<file path="src/rtl/pll_drp_pkg.sv">
// Shared types and field layout for the PLL DRP reconfiguration sequencer.
// A stored entry is {addr[6:0], mask[15:0], data[15:0]}.
package pll_drp_pkg;

   typedef enum logic [2:0] {
      WAIT_LOCK,
      WAIT_SEN,
      READ,
      WAIT_R,
      WRITE,
      WAIT_W,
      RELEASE
   } state_t;

   localparam int ADDR_W   = 7;
   localparam int DATA_W   = 16;
   localparam int ENTRY_W  = 39;
   localparam int DATA_LSB = 0;
   localparam int MASK_LSB = 16;
   localparam int ADDR_LSB = 32;

endpackage

</file>
<file path="src/rtl/pll_drp_rom.sv">
// Combinational lookup of one reconfiguration entry from the two stored sets,
// split into DRP address, keep-mask and new data.
module pll_drp_rom
   import pll_drp_pkg::*;
#(
   parameter int                           ENTRIES  = 4,
   parameter int                           IDX_W    = 2,
   parameter logic [ENTRIES*ENTRY_W-1:0]   SET0_ROM = '0,
   parameter logic [ENTRIES*ENTRY_W-1:0]   SET1_ROM = '0
) (
   input  logic              sel,
   input  logic [IDX_W-1:0]  idx,
   output logic [ADDR_W-1:0] addr,
   output logic [DATA_W-1:0] mask,
   output logic [DATA_W-1:0] data
);

   logic [ENTRY_W-1:0] entry;

   // Index compare per entry keeps every part-select constant, so non-power-of-two
   // ENTRIES never reads past the end of the ROM.
   always_comb begin
      entry = '0;
      for (int i = 0; i < ENTRIES; i++) begin
         if (idx == IDX_W'(i)) begin
            entry = sel ? SET1_ROM[i*ENTRY_W +: ENTRY_W] : SET0_ROM[i*ENTRY_W +: ENTRY_W];
         end
      end
   end

   assign addr = entry[ADDR_LSB +: ADDR_W];
   assign mask = entry[MASK_LSB +: DATA_W];
   assign data = entry[DATA_LSB +: DATA_W];

endmodule

</file>
<file path="src/rtl/pll_drp_sequencer.sv">
// DRP master: holds the PLL in reset, read-modify-writes ENTRIES registers from
// the selected set, releases reset and reports completion once relocked.
module pll_drp_sequencer
   import pll_drp_pkg::*;
#(
   parameter int                           ENTRIES  = 4,
   parameter logic [ENTRIES*ENTRY_W-1:0]   SET0_ROM = '0,
   parameter logic [ENTRIES*ENTRY_W-1:0]   SET1_ROM = '0,
   parameter int                           TIMEOUT  = 255
) (
   input  logic              DCLK,
   input  logic              RST,
   input  logic              SSTEP,
   input  logic              SADDR,
   output logic              SRDY,
   output logic              ERR,
   output logic [ADDR_W-1:0] DADDR,
   output logic              DEN,
   output logic              DWE,
   output logic [DATA_W-1:0] DI,
   input  logic [DATA_W-1:0] DO,
   input  logic              DRDY,
   input  logic              LOCKED,
   output logic              PLL_RST
);

   localparam int         IDX_W = (ENTRIES > 1) ? $clog2(ENTRIES) : 1;
   localparam logic [7:0] TO_V  = 8'(TIMEOUT);

   state_t             state, state_d;
   logic [IDX_W-1:0]   idx, idx_d;
   logic               sel, sel_d;
   logic               busy, busy_d;
   logic [7:0]         cnt, cnt_d, cnt_inc;
   logic               srdy_d, err_d, den_d, dwe_d, pll_rst_d;
   logic [ADDR_W-1:0]  daddr_d;
   logic [DATA_W-1:0]  di_d;
   logic [ADDR_W-1:0]  e_addr;
   logic [DATA_W-1:0]  e_mask, e_data;

   // Mask bit 1 keeps the bit read back from the PLL.
   function automatic logic [DATA_W-1:0] rmw_merge(input logic [DATA_W-1:0] rd,
                                                   input logic [DATA_W-1:0] mask,
                                                   input logic [DATA_W-1:0] data);
      return (rd & mask) | (data & ~mask);
   endfunction

   // Looked up with next-cycle select/index so registered strobes carry the right entry.
   pll_drp_rom #(
      .ENTRIES  (ENTRIES),
      .IDX_W    (IDX_W),
      .SET0_ROM (SET0_ROM),
      .SET1_ROM (SET1_ROM)
   ) u_rom (
      .sel  (sel_d),
      .idx  (idx_d),
      .addr (e_addr),
      .mask (e_mask),
      .data (e_data)
   );

   assign cnt_inc = cnt + 8'd1;

   always_comb begin
      state_d   = state;
      idx_d     = idx;
      sel_d     = sel;
      busy_d    = busy;
      cnt_d     = cnt;
      srdy_d    = 1'b0;
      err_d     = ERR;
      pll_rst_d = PLL_RST;
      daddr_d   = DADDR;
      di_d      = DI;
      den_d     = 1'b0;
      dwe_d     = 1'b0;
      case (state)
         WAIT_LOCK: begin
            if (LOCKED) begin
               srdy_d  = busy;
               busy_d  = 1'b0;
               state_d = WAIT_SEN;
            end
         end
         WAIT_SEN: begin
            if (SSTEP) begin
               sel_d     = SADDR;
               idx_d     = '0;
               pll_rst_d = 1'b1;
               busy_d    = 1'b1;
               err_d     = 1'b0;
               state_d   = READ;
            end
         end
         READ: begin
            cnt_d   = '0;
            state_d = WAIT_R;
         end
         WAIT_R: begin
            if (DRDY) begin
               di_d    = rmw_merge(DO, e_mask, e_data);
               state_d = WRITE;
            end else if (cnt_inc == TO_V) begin
               err_d   = 1'b1;
               state_d = RELEASE;
            end else begin
               cnt_d = cnt_inc;
            end
         end
         WRITE: begin
            cnt_d   = '0;
            state_d = WAIT_W;
         end
         WAIT_W: begin
            if (DRDY) begin
               if (idx == IDX_W'(ENTRIES - 1)) begin
                  state_d = RELEASE;
               end else begin
                  idx_d   = idx + IDX_W'(1);
                  state_d = READ;
               end
            end else if (cnt_inc == TO_V) begin
               err_d   = 1'b1;
               state_d = RELEASE;
            end else begin
               cnt_d = cnt_inc;
            end
         end
         RELEASE: state_d = WAIT_LOCK;
         default: state_d = WAIT_LOCK;
      endcase

      // Strobes are registered, so they are raised on entry to the strobe state.
      if (state_d == READ || state_d == WRITE) begin
         den_d   = 1'b1;
         dwe_d   = (state_d == WRITE);
         daddr_d = e_addr;
      end
      if (state_d == RELEASE) begin
         pll_rst_d = 1'b0;
      end
   end

   always_ff @(posedge DCLK) begin
      if (RST) begin
         state   <= WAIT_LOCK;
         idx     <= '0;
         sel     <= 1'b0;
         busy    <= 1'b0;
         cnt     <= '0;
         SRDY    <= 1'b0;
         ERR     <= 1'b0;
         DADDR   <= '0;
         DEN     <= 1'b0;
         DWE     <= 1'b0;
         DI      <= '0;
         PLL_RST <= 1'b0;
      end else begin
         state   <= state_d;
         idx     <= idx_d;
         sel     <= sel_d;
         busy    <= busy_d;
         cnt     <= cnt_d;
         SRDY    <= srdy_d;
         ERR     <= err_d;
         DADDR   <= daddr_d;
         DEN     <= den_d;
         DWE     <= dwe_d;
         DI      <= di_d;
         PLL_RST <= pll_rst_d;
      end
   end

endmodule

</file>
<file path="config.mk">
export PLATFORM = asap7
export DESIGN_NAME = pll_drp_sequencer
export DESIGN_NICKNAME = d
export VERILOG_FILES = /design/src/rtl/pll_drp_pkg.sv /design/src/rtl/pll_drp_rom.sv /design/src/rtl/pll_drp_sequencer.sv
export SDC_FILE = /design/constraint.sdc
export NUM_CORES = 1
export LEC_CHECK = 0
export ABC_AREA = 0
export BUFFER_PORTS_ARGS = -buffer_cell BUFx2_ASAP7_75t_R
export CAP_MARGIN = 20
export CORE_MARGIN = 1
export CORE_UTILIZATION = 49
export CORNER = TC
export CTS_CLUSTER_DIAMETER = 5
export DETAILED_ROUTE_END_ITERATION = 7
export GPL_TIMING_DRIVEN = 0
export PLACE_DENSITY_LB_ADDON = 0.15
export REMOVE_ABC_BUFFERS = 1
export SYNTH_ARGS = -nofsm -noshare
export SYNTH_HDL_FRONTEND = slang
export SYNTH_SLANG_ARGS = --single-unit
export TNS_END_PERCENT = 1
</file>
<file path="constraint.sdc">
# times in ps, capacitances in fF
create_clock -name DCLK -period 745 [get_ports DCLK]
set_input_delay 149 -clock DCLK [delete_from_list [all_inputs] [get_ports DCLK]]
set_output_delay 149 -clock DCLK [all_outputs]
set_load 3 [all_outputs]
</file>
# After elaboration in Yosys (flattened, before gate mapping)
# Index checks and enable logic that the tools add are counted.
# classes
n_addsub,2
mul,0
div,0
n_lt_le_gt_ge,0
n_eq_ne,17
shifts,0
n_mux,22
bitwise_logic,3
reduce_logical,16
# op_table
op,count
2-to-1 mux 3 bit,6
case mux 3 bit (6 select lines),1
2-to-1 mux 8 bit,2
case mux 8 bit (2 select lines),1
== test 3 bit (second input constant),4
!= test 2 bit (second input constant),6
== test 3 x 2 -> 1 bit (second input constant),3
adder 8 x 1 -> 8 bit (second input constant),1
== test 8 bit (second input constant),1
AND reduction 4 bit,2
nonzero test 2 bit,4
OR reduction 2 bit,4
2-to-1 mux 1 bit,6
2-to-1 mux 2 bit,3
AND reduction 3 bit,2
case mux 1 bit (2 select lines),2
case mux 2 bit (2 select lines),1
== test 3 x 1 -> 1 bit (second input constant),1
logical NOT 3 bit,1
NOT 1 bit,3
OR reduction 3 bit,1
adder 2 x 1 -> 2 bit (second input constant),1
== test 2 bit (second input constant),1
!= test 2 x 1 -> 1 bit (second input constant),1
2 further kinds,2
# word_totals
ff_bits,19
latchBits,0
mem_bits_rw,0
mem_bits_ro,0
inputBits,22
word_cells,69
mem_count,0

# Logic depth before layout (Yosys ltp)
# logic_depth
ltp_word,9
depth_mapped,6

# Modules after synthesis
# Synthesis repeated with hierarchy kept, for this count alone.
# unflattened
cells_unflattened,301
hier_area_um2,35.750
# modules_own_cells
mod,n_inst,cells_each,area_per_inst_um2
pll_drp_sequencer,1,261,32.863
pll_drp_rom,1,40,2.887

# Worst setup path before layout
# Ideal clock, no wire load.
# synth_path
kind,in2reg
startpoint,input port DRDY
endpoint,register DEN
setup_ps,20.7
arrival_time_ps,328.5
setup_slack_ps,395.8
path_stages,6
path_cell_list,BUFx2 OA21x2 OR3x1 AOI221x1 XNOR2x2 AND4x1
# synth_between
elab_chain_cells,5
# synth_lines
element,line_no,rtl
from (decl),pll_drp_sequencer.sv:22,"input logic DRDY,"
"2-to-1 mux 3 bit, on equally long branches","pll_drp_sequencer.sv:115, pll_drp_sequencer.sv:100",
case mux 3 bit (6 select lines) *,pll_drp_sequencer.sv:77,case (state)
== test 3 x 2 -> 1 bit or == test 3 bit (tied branches),pll_drp_sequencer.sv:134,if (state_d == READ || state_d == WRITE) begin
logical OR 1 bit *,pll_drp_sequencer.sv:134,
2-to-1 mux 1 bit *,pll_drp_sequencer.sv:134,
to (signal assigned),pll_drp_sequencer.sv:167,DEN <= den_d;
to (decl),pll_drp_sequencer.sv:18,"output logic DEN,"
# Every way passes the cells marked *; elsewhere a longest branch is shown, timed or not.
# A chain may end at the register's enable or synchronous reset.

# Worst setup path in the final report
# layout_path
startpoint,register cnt[1]
endpoint,register DEN
# layout_between
elab_chain_cells,8
# layout_lines
element,line_no,rtl
from (decl),pll_drp_sequencer.sv:34,"logic [7:0] cnt, cnt_d, cnt_inc;"
from (signal assigned),pll_drp_sequencer.sv:163,cnt <= cnt_d;
adder 8 x 1 -> 8 bit *,pll_drp_sequencer.sv:62,assign cnt_inc = cnt + 8'd1;
== test 8 bit *,"pll_drp_sequencer.sv:103, pll_drp_sequencer.sv:122",
2-to-1 mux 3 bit *,"pll_drp_sequencer.sv:103, pll_drp_sequencer.sv:122",
"2-to-1 mux 3 bit, on equally long branches","pll_drp_sequencer.sv:115, pll_drp_sequencer.sv:100",
case mux 3 bit (6 select lines) *,pll_drp_sequencer.sv:77,
== test 3 x 2 -> 1 bit or == test 3 bit (tied branches),pll_drp_sequencer.sv:134,
logical OR 1 bit *,pll_drp_sequencer.sv:134,
2-to-1 mux 1 bit *,pll_drp_sequencer.sv:134,
# Marks and branches as above.

==> out/results.md <==
| Quantity | Reported | Unit |
|---|---|---|
| Run status | completed | - |
| Hold Worst Slack | 58.3 | ps |
| Peak-usage layer in the global routing report | M2 | - |
| Average routed wire per standard cell | 1.43 | um |
| Gr ovfl total | 0 | - |
| Final worst-path cycle share | 0.439 | - |
| Power, Total | 67.7 | uW |
| Post-synthesis sequential area ratio | 0.304 | - |
| Number of DRC violations after detailed routing | 0 | - |
| Arrival time of the worst setup path | 361 | ps |
| Post-detailed-route via-to-cell ratio | 6.02 | - |
| Register bit total from synthesis | 19 | - |
| Relative contribution of combinational cells to total power | 0.265 | - |
| Number of vias in the routed layout | 1192 | - |
| Post-detail-place hpwl | 225 | um |
| Pin count of the biggest net entering global routing | 13 | - |
| Placer congestion estimate | 0.479 | - |
| Proportion of layout cells with a drive suffix above 1 | 0.299 | - |
| Vias in the first global route | 1133 | - |
| Type of the worst min-delay path | reg -> reg | - |
| Clock-pin slew reported for the worst setup and hold paths after clock tree synthesis | 34 | ps |
| Overall track demand over capacity in global routing | 0.0546 | - |
| Element type at the critical path start | flip-flop | - |
| Count of fill cells added during filler insertion | 192 | - |
| Synth-to-Final Area Change | 5.13 | % |
| Final-report hold violation count | 0 | - |
| Number of clock buffers inserted by TritonCTS | 3 | - |
| Htree depth | 1 | - |
| Number of buffers inserted by port buffering | 9 | - |
| Clock tree from TritonCTS | done | - |
| Share of power burned in the clock network | 0.219 | - |
| I/O pin count | 50 | - |
| Count of distinct cell types in the synthesized netlist | 39 | - |
| Number of DRC markers after the initial detailed-route iteration | 25 | - |
| Root buf cell | BUFx2_ASAP7_75t_R | - |
| Net switching power of the design | 22.6 | uW |
| Worst-margin pin slew | 99.5 | ps |
| Worst VDD drop | 0.000934 | V |
| Required time of the worst setup path | 779 | ps |
| Area enclosed by the die boundary | 65.5 | sq um |
| Detail Route M4 WL | 26 | um |
| Routed length on M2 | 110 | um |
| Maximum clock skew at final layout | 4.37 | ps |
| Post CTS Setup Buffer Count | 0 | - |
| Standby leakage power | 0.0151 | uW |
| Final WL | 284 | um |
| Horizontal die dimension | 8.10 | um |
| Global-route track usage on M4 | 0.0231 | - |
| Number of synthesis warnings | 1 | - |
| Slew headroom | 0.689 | - |
| WL M3 | 134 | um |
| Cell Area, Synth | 18.2 | sq um |
| Endpoint class of the critical path | flip-flop | - |
| Max Cap Viol | 0 | - |
| Critical-path maximum fanout | 12 | - |
| Count of hold-fix buffers inserted at cts | 0 | - |
| Power share of the sequential group | 0.515 | - |
| Worst-skew pair later-pin latency | 47 | ps |
| Number of setup violations in the final report | 0 | - |
| Die Height | 8.10 | um |
| Global routing M2 resource utilization | 0.114 | - |
| Final Critical Period | 327 | ps |
| Switching part of the total power | 0.333 | - |
| Post-cts repair resize count | 0 | - |
| Mapped Cells | 148 | - |
| Power density over the cells | 3540 | nW/um^2 |
| DP Worst Slack | 380 | ps |
| Antenna fix cells | 0 | - |
| PnR worst setup slack | 418 | ps |
| Post-detailed-route count of antenna-violating nets | 0 | - |
| Total Nets Final | 177 | - |
| Int Power | 45.1 | uW |
| Number of rows in the core area | 22 | - |
| Top library cells by usage in the layout, fill and taps aside | 23 x TIELOx1_ASAP7_75t_R, 19 x DFFHQNx1_ASAP7_75t_R, 16 x INVx1_ASAP7_75t_R, 13 x BUFx2_ASAP7_75t_R, 10 x OR3x1_ASAP7_75t_R | - |
| Maximum number of buffers from clock root to sink | 2 | - |
| RSZ-0062 raised after global routing | no | - |
| M3 Resource Use GR | 0.111 | - |
| Fmax | 3.06 | GHz |
| Pre-Repair DR Iteration Count | 3 | - |
| Final setup TNS | 0 | ps |
| Floorplan Core Area | 35.9 | sq um |
| Number of max-slew violations in the final report | 0 | - |
| Wire length of the first global-routing pass | 471 | um |
| Count of clock tree sinks | 19 | - |
| Mean instance size in the synthesized netlist | 0.123 | sq um |
| Leading cell type in the layout, fill and taps excluded | TIELOx1_ASAP7_75t_R | - |
| Effective utilization at floorplan | 0.507 | - |
| Category of the critical setup timing path | reg -> reg | - |
stage by stage:
stage	cell area, sq um	instances	util
final	19.1	198	0.533
after floorplan	16.9	141	-
after global placement	18.9	194	0.525
after CTS	19.1	198	0.533
after global routing	19.1	198	0.533
after detailed placement	18.9	194	0.525
layer usage:
metal,vias up,part of all wire
M5,0,0.042
M7,-,0
M6,0,0
M1,477,-
M4,22,0.092
M2,627,0.39
M3,66,0.47
sequential cells by signal (all words and copies together) (netlist names):
name     cells
PLL_RST      1
SRDY         1
state        3
ERR          1
busy         1
idx          2
cnt          8
DWE          1
DEN          1
cell type report:
cell class	count	area [sq um]	share of cell area
multi-input combinational	83	9.67	0.505
sequential	19	5.54	0.289
tap	44	1.28	0.0670
tie	23	1.01	0.0526
inverter	16	0.700	0.0366
timing repair buffer	9	0.656	0.0343
clock buffer	4	0.292	0.0152
critical path, stage by stage, from the launching register on:
cell                  delay [ps]
DFFHQNx1_ASAP7_75t_R          75
OR3x1_ASAP7_75t_R             37
OR4x1_ASAP7_75t_R             74
AOI221x1_ASAP7_75t_R          56
XNOR2x2_ASAP7_75t_R           39
AND4x1_ASAP7_75t_R            31
cell usage after synthesis (all sizes together):
master | number | area, sq um
AOI211 | 1 | 0.175
NAND2 | 2 | 0.233
AOI221 | 3 | 0.612
NOR3 | 1 | 0.292
AND5 | 1 | 0.117
AO32 | 1 | 0.117
INV | 16 | 0.700
AO221 | 2 | 0.306
OR5 | 3 | 0.365
OAI21 | 4 | 0.467
AND2 | 9 | 0.846
BUF | 29 | 2.26
OAI22 | 1 | 0.146
OR4 | 4 | 0.408
AOI22 | 1 | 0.146
XOR2 | 1 | 0.160
TIELO | 1 | 0.0437
DFFHQN | 19 | 5.54
AO21 | 2 | 0.175
OA21 | 5 | 0.510
AOI21 | 3 | 0.350
XNOR2 | 4 | 0.656
OR3 | 10 | 0.875
AND4 | 3 | 0.306
AO22 | 1 | 0.131
NOR2 | 7 | 0.612
AND3 | 5 | 0.467
OR2 | 3 | 0.262
OA211 | 4 | 0.467
AO211 | 2 | 0.467
path summary, 6_finish.rpt:
check             endpoint    from  depth (start not counted)  slack, ps
setup / recovery       DEN  cnt[1]                          5        418
hold / removal        busy    busy                          1         58
setup reg to reg       DEN  cnt[1]                          5        418
hold reg to reg       busy    busy                          1         58
cells by family after synthesis:
| kind of cell | synth area share |
|---|---|
| compound gates | 0.223 |
| other cells | 0.00240 |
| xor+xnor | 0.0448 |
| flops | 0.304 |
| simple gates | 0.263 |
| buf+inv | 0.163 |
power by group through the flow:
stage	clock [uW]	combinational [uW]	sequential [uW]
floorplan	0	15.4	35.9
global placement	0	17.7	36.2
detailed placement	0	17.9	36.2
CTS	15.2	17.9	34.9
global route	16.0	18.8	35.0
finish	14.9	18.0	34.9
No activity file was read; power rests on OpenSTA's default activity.
